--- config.mk ---
export PLATFORM = asap7
export DESIGN_NAME = rs_locator_build
export DESIGN_NICKNAME = d
export VERILOG_FILES = /design/src/rtl/gf_pkg.sv /design/src/rtl/rs_locator_build_pkg.sv /design/src/rtl/rs_locator_mac.sv /design/src/rtl/rs_locator_build.sv
export SDC_FILE = /design/constraint.sdc
export NUM_CORES = 1
export LEC_CHECK = 0
export ABC_AREA = 1
export BUFFER_PORTS_ARGS = -buffer_cell BUFx2_ASAP7_75t_R
export CORE_ASPECT_RATIO = 2
export CORE_MARGIN = 1
export CORE_UTILIZATION = 55
export CORNER = BC
export CTS_CLUSTER_DIAMETER = 5
export CTS_CLUSTER_SIZE = 25
export DETAILED_ROUTE_END_ITERATION = 6
export GPL_TIMING_DRIVEN = 0
export PLACE_DENSITY = 0.82
export RECOVER_POWER = 25
export SLEW_MARGIN = 20
export SYNTH_ARGS = -nofsm -noshare
export SYNTH_HDL_FRONTEND = slang
export SYNTH_SLANG_ARGS = --single-unit
export TNS_END_PERCENT = 50
--- constraint.sdc ---
# times in ps, capacitances in fF
create_clock -name aclk -period 800 [get_ports aclk]
set_clock_uncertainty 20 [all_clocks]
set_input_delay 160 -clock aclk [delete_from_list [all_inputs] [get_ports aclk]]
set_output_delay 160 -clock aclk [all_outputs]
set_load 1 [all_outputs]
--- src/rtl/gf_pkg.sv ---
// GF(2^m) arithmetic shared by the RS blocks: field constants, multiply, alpha powers
// and the symbol-position-to-locator-root mapping.
package gf_pkg;

  localparam int SYMB_WIDTH = 8;
  localparam int T_LEN      = 4;
  localparam int SYMB_NUM   = 1 << SYMB_WIDTH;
  localparam logic [SYMB_WIDTH:0] FIELD_POLY = 9'h11d;

  function automatic logic [SYMB_WIDTH-1:0] gf_mult(input logic [SYMB_WIDTH-1:0] a,
                                                    input logic [SYMB_WIDTH-1:0] b);
    logic [SYMB_WIDTH-1:0] prod;
    logic [SYMB_WIDTH-1:0] sh;
    prod = '0;
    sh   = a;
    for (int i = 0; i < SYMB_WIDTH; i++) begin
      if (b[i]) prod = prod ^ sh;
      if (sh[SYMB_WIDTH-1]) sh = {sh[SYMB_WIDTH-2:0], 1'b0} ^ FIELD_POLY[SYMB_WIDTH-1:0];
      else                  sh = {sh[SYMB_WIDTH-2:0], 1'b0};
    end
    return prod;
  endfunction

  // Square-and-multiply keeps the depth at SYMB_WIDTH multipliers instead of a 2^m table.
  function automatic logic [SYMB_WIDTH-1:0] alpha_to_symb(input logic [SYMB_WIDTH-1:0] e);
    logic [SYMB_WIDTH-1:0] r;
    logic [SYMB_WIDTH-1:0] base;
    r    = SYMB_WIDTH'(1);
    base = SYMB_WIDTH'(2);
    for (int i = 0; i < SYMB_WIDTH; i++) begin
      if (e[i]) r = gf_mult(r, base);
      base = gf_mult(base, base);
    end
    return r;
  endfunction

  // Position p maps to X = alpha^((p+1) mod (SYMB_NUM-1)), matching the Chien stage ordering.
  function automatic logic [SYMB_WIDTH-1:0] symb_pos_to_x(input logic [SYMB_WIDTH-1:0] p);
    logic [SYMB_WIDTH:0] e;
    e = {1'b0, p} + (SYMB_WIDTH+1)'(1);
    if (e == (SYMB_WIDTH+1)'(SYMB_NUM-1)) e = '0;
    return alpha_to_symb(e[SYMB_WIDTH-1:0]);
  endfunction

endpackage

--- src/rtl/rs_locator_build_pkg.sv ---
// Local types and widths for the locator builder.
package rs_locator_build_pkg;
  import gf_pkg::*;

  localparam int LOC_W = SYMB_WIDTH * (T_LEN + 1);
  localparam int POS_W = SYMB_WIDTH * T_LEN;
  localparam int DEG_W = $clog2(T_LEN + 1);
  localparam int K_W   = (T_LEN > 1) ? $clog2(T_LEN) : 1;
  localparam logic [LOC_W-1:0] LOC_ONE = LOC_W'(1);

  typedef enum logic [1:0] {
    ST_IDLE,
    ST_RUN,
    ST_DONE
  } loc_state_e;

endpackage

--- src/rtl/rs_locator_mac.sv ---
// One locator update step L' = L * (1 + X*x), truncated to T_LEN+1 coefficients.
// Purely combinational; no latency, no flow control.
module rs_locator_mac
  import gf_pkg::*, rs_locator_build_pkg::*;
(
  input  logic [LOC_W-1:0]      loc_in,
  input  logic [SYMB_WIDTH-1:0] x,
  output logic [LOC_W-1:0]      loc_out
);

  always_comb begin
    loc_out = loc_in;
    for (int j = 1; j <= T_LEN; j++) begin
      loc_out[j*SYMB_WIDTH +: SYMB_WIDTH] = loc_in[j*SYMB_WIDTH +: SYMB_WIDTH] ^
                                            gf_mult(x, loc_in[(j-1)*SYMB_WIDTH +: SYMB_WIDTH]);
    end
  end

endmodule

--- src/rtl/rs_locator_build.sv ---
// Builds the erasure locator prod(1 + X_k*x) one factor per cycle; result pulse T_LEN+1 cycles after accept.
// ready is high only when idle; requests seen while busy are ignored and must be held upstream.
module rs_locator_build
  import gf_pkg::*, rs_locator_build_pkg::*;
(
  input  logic                  aclk,
  input  logic                  aresetn,
  input  logic [POS_W-1:0]      positions,
  input  logic [T_LEN-1:0]      positions_mask,
  input  logic                  positions_vld,
  output logic                  ready,
  output logic [LOC_W-1:0]      locator,
  output logic [DEG_W-1:0]      locator_degree,
  output logic                  locator_vld,
  output logic                  locator_err
);

  loc_state_e          state_q, state_d;
  logic [K_W-1:0]      k_q;
  logic [POS_W-1:0]    pos_q;
  logic [T_LEN-1:0]    mask_q;
  logic [LOC_W-1:0]    acc_q;
  logic [DEG_W-1:0]    deg_acc_q;
  logic                err_acc_q;

  logic [SYMB_WIDTH-1:0] cur_p;
  logic [SYMB_WIDTH-1:0] cur_x;
  logic                  cur_in_range;
  logic                  factor_en;
  logic                  factor_bad;
  logic                  last_k;
  logic [LOC_W-1:0]      mac_out;
  logic [LOC_W-1:0]      acc_next;
  logic [DEG_W-1:0]      deg_next;
  logic                  err_next;

  always_ff @(posedge aclk or negedge aresetn) begin
    if (!aresetn) state_q <= ST_IDLE;
    else          state_q <= state_d;
  end

  always_comb begin
    state_d     = state_q;
    ready       = 1'b0;
    locator_vld = 1'b0;
    case (state_q)
      ST_IDLE: begin
        ready = 1'b1;
        if (positions_vld) state_d = ST_RUN;
      end
      ST_RUN: begin
        if (last_k) state_d = ST_DONE;
      end
      ST_DONE: begin
        locator_vld = 1'b1;
        state_d     = ST_IDLE;
      end
      default: state_d = ST_IDLE;
    endcase
  end

  always_comb begin
    cur_p        = pos_q[k_q*SYMB_WIDTH +: SYMB_WIDTH];
    cur_x        = symb_pos_to_x(cur_p);
    cur_in_range = (cur_p <= SYMB_WIDTH'(SYMB_NUM-2));
    factor_en    = mask_q[k_q] & cur_in_range;
    factor_bad   = mask_q[k_q] & ~cur_in_range;
    last_k       = (k_q == K_W'(T_LEN-1));
    acc_next     = factor_en ? mac_out : acc_q;
    deg_next     = deg_acc_q + DEG_W'(factor_en);
    err_next     = err_acc_q | factor_bad;
  end

  rs_locator_mac u_mac (
    .loc_in  (acc_q),
    .x       (cur_x),
    .loc_out (mac_out)
  );

  // Output registers load on the edge into DONE so they are valid alongside locator_vld.
  always_ff @(posedge aclk or negedge aresetn) begin
    if (!aresetn) begin
      k_q            <= '0;
      pos_q          <= '0;
      mask_q         <= '0;
      acc_q          <= LOC_ONE;
      deg_acc_q      <= '0;
      err_acc_q      <= 1'b0;
      locator        <= LOC_ONE;
      locator_degree <= '0;
      locator_err    <= 1'b0;
    end else begin
      case (state_q)
        ST_IDLE: begin
          if (positions_vld) begin
            pos_q     <= positions;
            mask_q    <= positions_mask;
            acc_q     <= LOC_ONE;
            k_q       <= '0;
            deg_acc_q <= '0;
            err_acc_q <= 1'b0;
          end
        end
        ST_RUN: begin
          acc_q     <= acc_next;
          deg_acc_q <= deg_next;
          err_acc_q <= err_next;
          k_q       <= k_q + K_W'(1);
          if (last_k) begin
            locator        <= acc_next;
            locator_degree <= deg_next;
            locator_err    <= err_next;
          end
        end
        default: ;
      endcase
    end
  end

endmodule

Yosys cells after proc, flatten, opt, wreduce, memory -nomap -nowiden
Index checks and enable logic that the tools add are counted.
Storage, ports and cells
  flip-flop bits (word level): 128
  input bits: 39
  output and inout bits: 46
  logic and storage cells: 257
Operators by class
  add/subtract/negate cells: 3
  $lt $le $gt $ge: 2
  equal/unequal tests: 6
  shift operators: 1
  mux-type cells: 134
  bitwise logic cells: 95
  reduce and logical (&&, ||, !) cells: 6
Operators by type and width (count)
  8-bit two-way mux: 74
  8-bit XOR: 48
  5-bit two-way mux: 43
  4-bit NOT: 43
  40-bit two-way mux: 2
  40-bit case mux with 2 select lines: 1
  32-bit by 6-bit indexed part select with 8-bit output: 1
  8-bit by 1-bit adder with 9-bit output (second input constant): 1
  9-bit by 8-bit == test with 1-bit output (second input constant): 1
  8-bit less-or-equal comparator (second input constant): 1
  2-bit two-way mux: 4
  2-bit case mux with 2 select lines: 2
  2-bit AND reduction: 4
  3-bit case mux with 2 select lines: 1
  2-bit == test (second input constant): 2
  1-bit two-way mux: 4
  2-bit != test (second input constant): 2
  3-bit by 1-bit adder with 3-bit output: 1
  2-bit by 3-bit < comparator with 1-bit output (second input constant): 1
  3-bit two-way mux: 1
  2-bit by 1-bit adder with 2-bit output (second input constant): 1
  1-bit AND: 2
  1-bit binary-select mux with 2-bit select: 1
  2-bit by 1-bit == test with 1-bit output (second input constant): 1
  5 further kinds: 5

Logic depth before layout (Yosys ltp)
Gate-level depths: netlist (run 1).
  depth in word-level cells: 142
  gate-level depth with buffers: 50
  gate-level depth less buffers: 49

Hierarchy
A second synthesis (run 1) with hierarchy kept.
Unflattened totals
  cells, all modules: 1992
  area, all modules: 242.145 µm²
By module, submodules not included
  rs_locator_build: instances 1, cells an instance 1075, area each 140.070 µm², seq. area each 48.522 µm²
  rs_locator_mac: instances 1, cells an instance 917, area each 102.075 µm², seq. area each 0.000 µm²

Worst setup path before layout (run 1)
No wires, ideal clock.
  kind: reg-to-reg
  from: register k_q[1]
  to: register locator[30]
  setup time: 15.9 ps
  arrival time: 872.9 ps
  required time: 764.1 ps
  slack: -108.7 ps
  cell stages (with the launch flop): 45
  buffers on the path: 2
  period minus slack after synthesis: 908.7 ps
  cell sequence: DFFASRHQNx1 -> INVx3 -> BUFx6f -> OAI21x1 -> NOR2x1 -> NOR2x2 -> NAND2x2 -> NOR2x2 -> NAND2x2 -> AOI21x1 -> NAND2x2 -> AOI21x1 -> AOI21x1 -> NAND2x2 -> AOI21x1 -> NOR2x2 -> AOI21x1 -> NOR3x1 -> [9 not listed] -> NOR2x2 -> NAND2x1 -> AOI21x1 -> OAI21x1 -> XOR2x2 -> NAND2x1 -> AOI21x1 -> OAI21x1 -> NAND2x2 -> BUFx6f -> NAND2x1 -> XOR2x2 -> XOR2x2 -> OAI21x1 -> AOI21x1 -> XOR2x2 -> NAND2x2 -> OAI22x1
On the way
  word-level cells in the longest chain between the ends: 105
  elaborated cells between the ends (all ways): 167
  those cells by class: 1 x add/sub; 1 x order compare; 2 x eq/ne; 1 x shift; 95 x mux; 66 x bitwise; 1 x reduce/logical
RTL lines
  start: declaration: line rs_locator_build.sv:19  | logic [K_W-1:0] k_q;
  start signal: assignment: line rs_locator_build.sv:108  | k_q <= k_q + K_W'(1);
  32-bit by 6-bit indexed part select with 8-bit output: line rs_locator_build.sv:63  | cur_p = pos_q[k_q*SYMB_WIDTH +: SYMB_WIDTH];
  8-bit by 1-bit adder with 9-bit output: line gf_pkg.sv:40  | e = {1'b0, p} + (SYMB_WIDTH+1)'(1);
  9-bit by 8-bit == test with 1-bit output: line gf_pkg.sv:41  | if (e == (SYMB_WIDTH+1)'(SYMB_NUM-1)) e = '0;
  8-bit two-way mux: line gf_pkg.sv:41
  2-bit two-way mux: line gf_pkg.sv:31  | if (e[i]) r = gf_mult(r, base);
  4-bit NOT (no line)
  5-bit two-way mux: line gf_pkg.sv:18  | if (sh[SYMB_WIDTH-1]) sh = {sh[SYMB_WIDTH-2:0], 1'b0} ^ FIELD_POLY[SYMB_WIDTH-1:0];
  8-bit two-way mux: line gf_pkg.sv:31
  [89 not listed]
  8-bit XOR: line gf_pkg.sv:17  | if (b[i]) prod = prod ^ sh;
  8-bit two-way mux: line gf_pkg.sv:17
  8-bit XOR: line gf_pkg.sv:17
  8-bit two-way mux: line gf_pkg.sv:17
  8-bit XOR: line gf_pkg.sv:17
  8-bit two-way mux: line gf_pkg.sv:17
  8-bit XOR: line rs_locator_mac.sv:14  | loc_out[j*SYMB_WIDTH +: SYMB_WIDTH] = loc_in[j*SYMB_WIDTH +: SYMB_WIDTH] ^
  40-bit two-way mux: line rs_locator_build.sv:69  | acc_next = factor_en ? mac_out : acc_q;
  end signal: assignment: line rs_locator_build.sv:110  | locator <= acc_next;
  end: declaration: line rs_locator_build.sv:12  | output logic [LOC_W-1:0] locator,
Several ways; a longest one is shown, not always the timed one. The select of a mux whose other input is x is not followed.
A chain may end at the register's enable or synchronous reset.

Final worst setup path (run 1)
  from: register k_q[0]
  to: register locator[37]
On the way
  word-level cells in the longest chain between the ends: 106
  elaborated cells between the ends (all ways): 169
  those cells by class: 1 x add/sub; 1 x order compare; 2 x eq/ne; 1 x shift; 96 x mux; 67 x bitwise; 1 x reduce/logical
RTL lines (line)
  32-bit by 6-bit indexed part select with 8-bit output: rs_locator_build.sv:63
  8-bit by 1-bit adder with 9-bit output: gf_pkg.sv:40
  9-bit by 8-bit == test with 1-bit output: gf_pkg.sv:41
  8-bit two-way mux: gf_pkg.sv:41
  2-bit two-way mux: gf_pkg.sv:31
  4-bit NOT (no line) / 5-bit two-way mux (equally long branches)
  5-bit two-way mux / 8-bit two-way mux (equally long branches): gf_pkg.sv:18, gf_pkg.sv:31
  8-bit two-way mux / 4-bit NOT (equally long branches)
  [90 not listed]
  8-bit XOR: gf_pkg.sv:17
  8-bit two-way mux: gf_pkg.sv:17
  8-bit XOR: gf_pkg.sv:17
  8-bit two-way mux: gf_pkg.sv:17
  8-bit XOR: gf_pkg.sv:17
  8-bit two-way mux: gf_pkg.sv:17
  8-bit XOR: rs_locator_mac.sv:14
  40-bit two-way mux: rs_locator_build.sv:69
Several ways; a longest one is shown, not always the timed one. The select of a mux whose other input is x is not followed.

==> metrics.md, run 1 <==
| Metric | Value |
|---|---|
| Top cell type's share of synthesized area | `21.3%` |
| I/O pin count | `85` |
| Synth top cells by count | `282 x NOR2x1, 219 x NAND2x1, 175 x OAI21x1` |
| Die Ht | `29.1 µm` |
| Count leader, synth | `NOR2x1` |
| Critical Path Sink Type | `flip-flop` |
| Req. time, crit path | `slightly above 800 ps` |
| Total track usage | `approximately 12%` |
| Cell mode on critical path | `XOR2x2` |
| CTS Buf Count | `17` |
| Most common flop cell mapped by yosys | `DFFASRHQNx1` |
| Wire per inst | `about 2.1 µm` |
| Clk buf depth | `2` |
| Yosys top cell by area | `DFFASRHQNx1` |
| Layout cell share with drive strength beyond 1 | `between 30% and 40%` |
| Fmax | `approximately 1100 MHz` |
| Worst path max stage delay | `55 ps` |
| Number of global-route vias before repair | `14.1k` |
| Synth cell types | `44` |
| Max Cap Viol | `0` |
| Synth Cell Area | `just over 200 µm²` |
| Die width | `between 15 and 20 µm` |
| FF/Latch Area | `about 43 µm²` |
| Wirelength, routed | `about 4.8 mm` |
| Final worst-path cycle share | `113%` |
| DRT iter0 DRCs | `roughly 230` |
| CP max-delay cell | `DFFASRHQNx1` |
| First-pass GRT wire length | `around 7.2 mm` |
| Largest net degree at the start of global routing | `between 40 and 50` |
| Worst Hold Class | `reg -> reg` |
| Startpoint Class | `flip-flop` |
| Unrepaired setup endpoints after global routing | `yes` |
| HPWL Detailed | `approximately 3.4 mm` |
| Clock latency on the worst-skew pair | `~62 ps` |
| Initial Util | `between 50% and 60%` |
| Hold Crit Endpoint | `acc_q[18]` |
| GR Overflow Total | `0` |
| Final setup vio count | `48` |
| CTS sink count | `114` |
| Slew HR | `about 47%` |
| Status | `finished, violations left` |
| Synth Warn # | `1` |
| Area contributors post-synth | `DFFASRHQNx1 21%, XOR2x2 13%, NOR2x1 12%, OAI21x1 10%, NAND2x1 9.5%` |
| Port Buffers | `77` |
| Seq cells post-synth | `~110` |
| CTS tree | `built` |
| Worst-margin pin slew | `~170 ps` |
| Core ar. | `between 300 and 400 µm²` |
| DRT antenna net count | `0` |
| Reg-to-Reg End | `locator[37]` |
| Via density | `about 7` |
| Seq/Total Area, Yosys | `21.3%` |
| Util after Layout | `around two thirds` |
| Final-layout fill cell count | `roughly 1.7k` |
| Hold_sp | `acc_q[18]` |
| Hold depth | `1` |
| Clock transition at the registers of the reported paths | `between 9 and 10 ps` |
| Reg-to-reg setup timing slack | `-107 ps` |
| Slew Viols, Final | `0` |
| Root Driver | `BUFx8` |
| Failing checks | `negative setup slack` |
| DRC errors left | `0` |
| Syn Area/Cell | `approximately 0.12 µm²` |
| Area Growth Syn to Fin | `23.4%` |
| 1st-pass router iterations | `7` |
| FP Rows | `100` |
| Minimum clock period | `~900 ps` |
| Inserted Diodes | `0` |
| Final net count | `2100` |
| Final Hold Violating Endpoints | `0` |
| Crit path kind | `reg -> reg` |
| Hold slack | `18.3 ps` |
| Detailed-route via count | `roughly 16k` |
| Routability cong. | `0.609` |
| Asr flop ratio synth | `100%` |
| Setup WS post-layout | `-107 ps` |
| Multi-input combinational cell area | `150 µm²` |
| Syn Inst Count | `1638` |
| Reg-to-Reg Start | `k_q[0]` |
| WP data arrival | `~930 ps` |
| H-tree Lvls | `4` |
| Crit Path Max Fanout | `7` |
| Die area | `roughly 450 µm²` |
| Register-to-Register Path Depth | `46` |
## layout make-up
cell class | count | area share, %
well taps | 200 | 2.33
multi-input cells | 1302 | 59.9
flip-flops and latches | 114 | 17.3
plain buffers | 69 | 2.62
inverters | 151 | 2.81
clock inverters | 10 | 0.350
tie cells | 121 | 2.12
clock buffers | 21 | 2.47
repair buffers | 285 | 10.1
## stage by stage
| step | cell area [µm²] | TNS (ps) | worst slack (ps) | std cells |
|---|---|---|---|---|
| floorplan | 208 | -3864 | -96.4 | 1757 |
| global placement | 220 | -7493 | -176 | 2034 |
| detailed placement | 220 | -7782 | -182 | 2036 |
| CTS | 243 | -3648 | -88.2 | 2211 |
| global route | 250 | -5600 | -130 | 2273 |
| finish | 250 | -4481 | -107 | 2273 |
## state kept, by name (all words and copies together) (netlist names)
name and count:
acc_q 33, deg_acc_q 3, err_acc_q 1, k_q 2, locator 33, locator_degree 3, locator_err 1, mask_q 4
pos_q 32, state_q 2
## how the worst max path moves through the flow
stage | start | to | cells after the start
after floorplan | k_q[1] | acc_q[28] | 43
after global placement | k_q[0] | locator[28] | 42
after detailed placement | k_q[0] | locator[28] | 42
after CTS | k_q[0] | locator[37] | 45
after global routing | k_q[0] | locator[28] | 48
final | k_q[0] | locator[37] | 46
## per-layer routing
layer	routed length, µm	share of wire (%)	global-route usage (%)	up-vias
M3	2570	54	27.0	1073
M1	-	-	-	5983
M5	65	1.4	1.75	0
M6	0	0	0	0
M7	0	0	0	-
M2	1570	33	28.0	8737
M4	550	12	2.48	80
## cells in the final DEF (no fill, tap or decap), drive strengths merged, types with 29 or more instances in the layout
cell       count
AO21          93
AOI21        146
BUF          375
DFFASRHQN    114
INV          161
NAND2        239
NAND3         37
NOR2         297
OAI21        175
TIEHI        114
XNOR2         29
XOR2         180
## worst max-delay path: cells and delay by family (launching register included)
kind,cells,cell delay (ps)
compound gates,13,202
xor+xnor,10,265
buf+inv,9,151
flops,1,55
simple gates,14,182
## repair_timing
item / 4_1_cts / 5_1_grt
setup buffers: 141 / 63
hold buffers: 0 / 0
pin swaps: 113 / 114
gates resized for setup: 72 / 27
hold endpoints to repair: 0 / 0
endpoints found under the setup margin: 55 / 48
gates cloned: 3 / 0
## cell families after synthesis
kind of cell              after synthesis  share of synthesized area (%)
AOI/OAI and AO/OA                     467                           25.9
DFF                                   114                           21.3
other                                   2                         0.0432
buffers and inverters                 220                           6.25
xor gates and xnor gates              209                           16.7
and+or+nand+nor                       626                           29.8
Power of run 1 is left out: the tool's default activity adds up to more than one toggle a clock period on the data nets, which glitch-free logic cannot reach.
==> run 2, diff against run 1 <==
CORE_ASPECT_RATIO = 1.4   (was 2)
==> run 2 against run 1 <==
The run still ends with negative setup slack unresolved. Wire length is 1.3% higher. Critical path depth is 2 lower. Die area is 0.80% lower. Flip-flop and latch count stayed put. Worst setup slack worse by 4.3 ps. Highest routed layer is now M7. Sequential share of layout area is 0.32 points higher. Fmax is 0.47% lower. Clock-buffer cell count is 3 lower. Design area is 1.8% lower. Non-clock buffer count is 37 lower.
==> metrics.md, run 2 (synthesis gave the netlist of run 1 again) <==
| Metric | Value |
|---|---|
| Post-DP Area | `~220 µm²` |
| Clock latency on the worst-skew pair | `between 60 and 70 ps` |
| Worst Hold Class | `reg -> reg` |
| Core ar. | `362 µm²` |
| First-pass GRT wire length | `7.53 mm` |
| Detailed-route via count | `between 15k and 20k` |
| Minimum clock period | `911 ps` |
| Failing checks | `negative setup slack` |
| HPWL Detailed | `around 3.6 mm` |
| Wirelength, routed | `roughly 4.8 mm` |
| Critical Path Sink Type | `flip-flop` |
| Final net count | `between 2k and 2.5k` |
| GR Overflow Total | `0` |
| FP Rows | `between 80 and 90` |
| DRC errors left | `0` |
| Unrepaired setup endpoints after global routing | `yes` |
| Initial Util | `between 50% and 60%` |
| Fin cells | `~2.2k` |
| Worst-margin pin slew | `between 100 and 150 ps` |
| Final worst-path cycle share | `114%` |
| Worst path max stage delay | `about 53 ps` |
| Final setup vio count | `48` |
| Max Cap Viol | `0` |
| Fmax | `between 1000 and 1500 MHz` |
| Req. time, crit path | `approximately 830 ps` |
| Slew Viols, Final | `0` |
| I/O pin count | `85` |
| Crit Path Max Fanout | `8` |
| Startpoint Class | `flip-flop` |
| Commonest cells after routing, fill and taps aside | `273 x NOR2x1, 182 x NAND2x1, 175 x OAI21x1` |
| Slew HR | `between 50 and 60%` |
| Inserted Diodes | `0` |
| CP max-delay cell | `DFFASRHQNx1` |
| Root Driver | `BUFx8` |
| Largest net degree at the start of global routing | `50` |
| CTS tree | `built` |
| Port Buffers | `a little under 80` |
| Status | `finished, violations left` |
| Crit path kind | `reg -> reg` |
| 1st-pass router iterations | `6` |
| Setup WS post-layout | `-111 ps` |
| Layout cell share with drive strength beyond 1 | `34.2%` |
| Routability cong. | `0.602` |
| Number of global-route vias before repair | `between 10k and 15k` |
| Total track usage | `roughly an eighth` |
| CTS Buf Count | `17` |
| Area Growth Syn to Fin | `21.2%` |
| Final Hold Violating Endpoints | `0` |
| Post-route cell area | `about 250 µm²` |
| H-tree Lvls | `4` |
| Wire per inst | `around 2.2 µm` |
| Via density | `7.06` |
| DRT iter0 DRCs | `~290` |
| DRT antenna net count | `0` |
| Clk buf depth | `2` |
| Clock transition at the registers of the reported paths | `around 10 ps` |
| Commonest non-fill, non-tap cell in the layout | `NOR2x1` |
| Largest registers | `acc_q x33, locator x33, pos_q x32` |
| CTS sink count | `approximately 110` |
| DP Worst Slack | `-176 ps` |
| Die area | `between 400 and 500 µm²` |
| WP data arrival | `938 ps` |
| Die width | `18.2 µm` |
| Die Ht | `24.7 µm` |
| Placed cell count | `roughly 2.0k` |
| Final-layout fill cell count | `approximately 1.6k` |
[run 2: path summary, 6_finish.rpt]
path,start,end,slack (ps),depth (start not counted)
min in group asynchronous,aresetn,acc_q[27],86,1
worst max register to register,k_q[0],acc_q[22],-111,44
worst max-delay path,k_q[0],acc_q[22],-111,44
worst min-delay path,acc_q[18],acc_q[18],19,1
worst min register to register,acc_q[18],acc_q[18],19,1
max in group asynchronous,aresetn,locator[0],529,2
[run 2: stage by stage]
stage,TNS (ps),util [%],hold slack [ps]
after global placement,-7362,60.4,18.1
after CTS,-3929,66.9,18.8
after global routing,-6005,67.8,20.5
final,-4723,67.8,19.0
after detailed placement,-7737,60.6,18.2
after floorplan,-3864,-,16.9
[run 2: routing by layer]
layer | GRT usage [%] | wire length [µm]
M7 | 0 | 2
M6 | 0 | 0
M5 | 3.34 | 200
M4 | 2.27 | 414
M3 | 31.9 | 2830
M2 | 24.4 | 1370
[run 2: worst max-delay path, delay by kind of cell (launching register included)]
| family | cells | cell delay (ps) |
|---|---|---|
| compound gates | 16 | 272 |
| xor+xnor | 6 | 161 |
| buf+inv | 4 | 72 |
| flops | 1 | 53 |
| simple gates | 18 | 295 |
[run 2: what timing repair did]
item / CTS / global route
endpoints found under the setup margin: 57 / 51
hold buffers: 0 / 0
setup buffers: 139 / 30
gates resized for setup: 66 / 18
pin swaps: 117 / 77
[run 2: final cells by class]
class	count	area, µm²	area share (%)
Sequential cell	114	43.2	17.6
Timing Repair Buffer	248	22.0	8.99
Tap cell	166	4.84	1.97
Clock buffer	18	5.38	2.19
Inverter	151	6.94	2.83
Clock inverter	14	1.47	0.600
Buffer	69	6.59	2.69
Tie cell	121	5.29	2.16
Multi-Input combinational cell	1302	150	61.0
Power of run 2 is left out for the same reason.
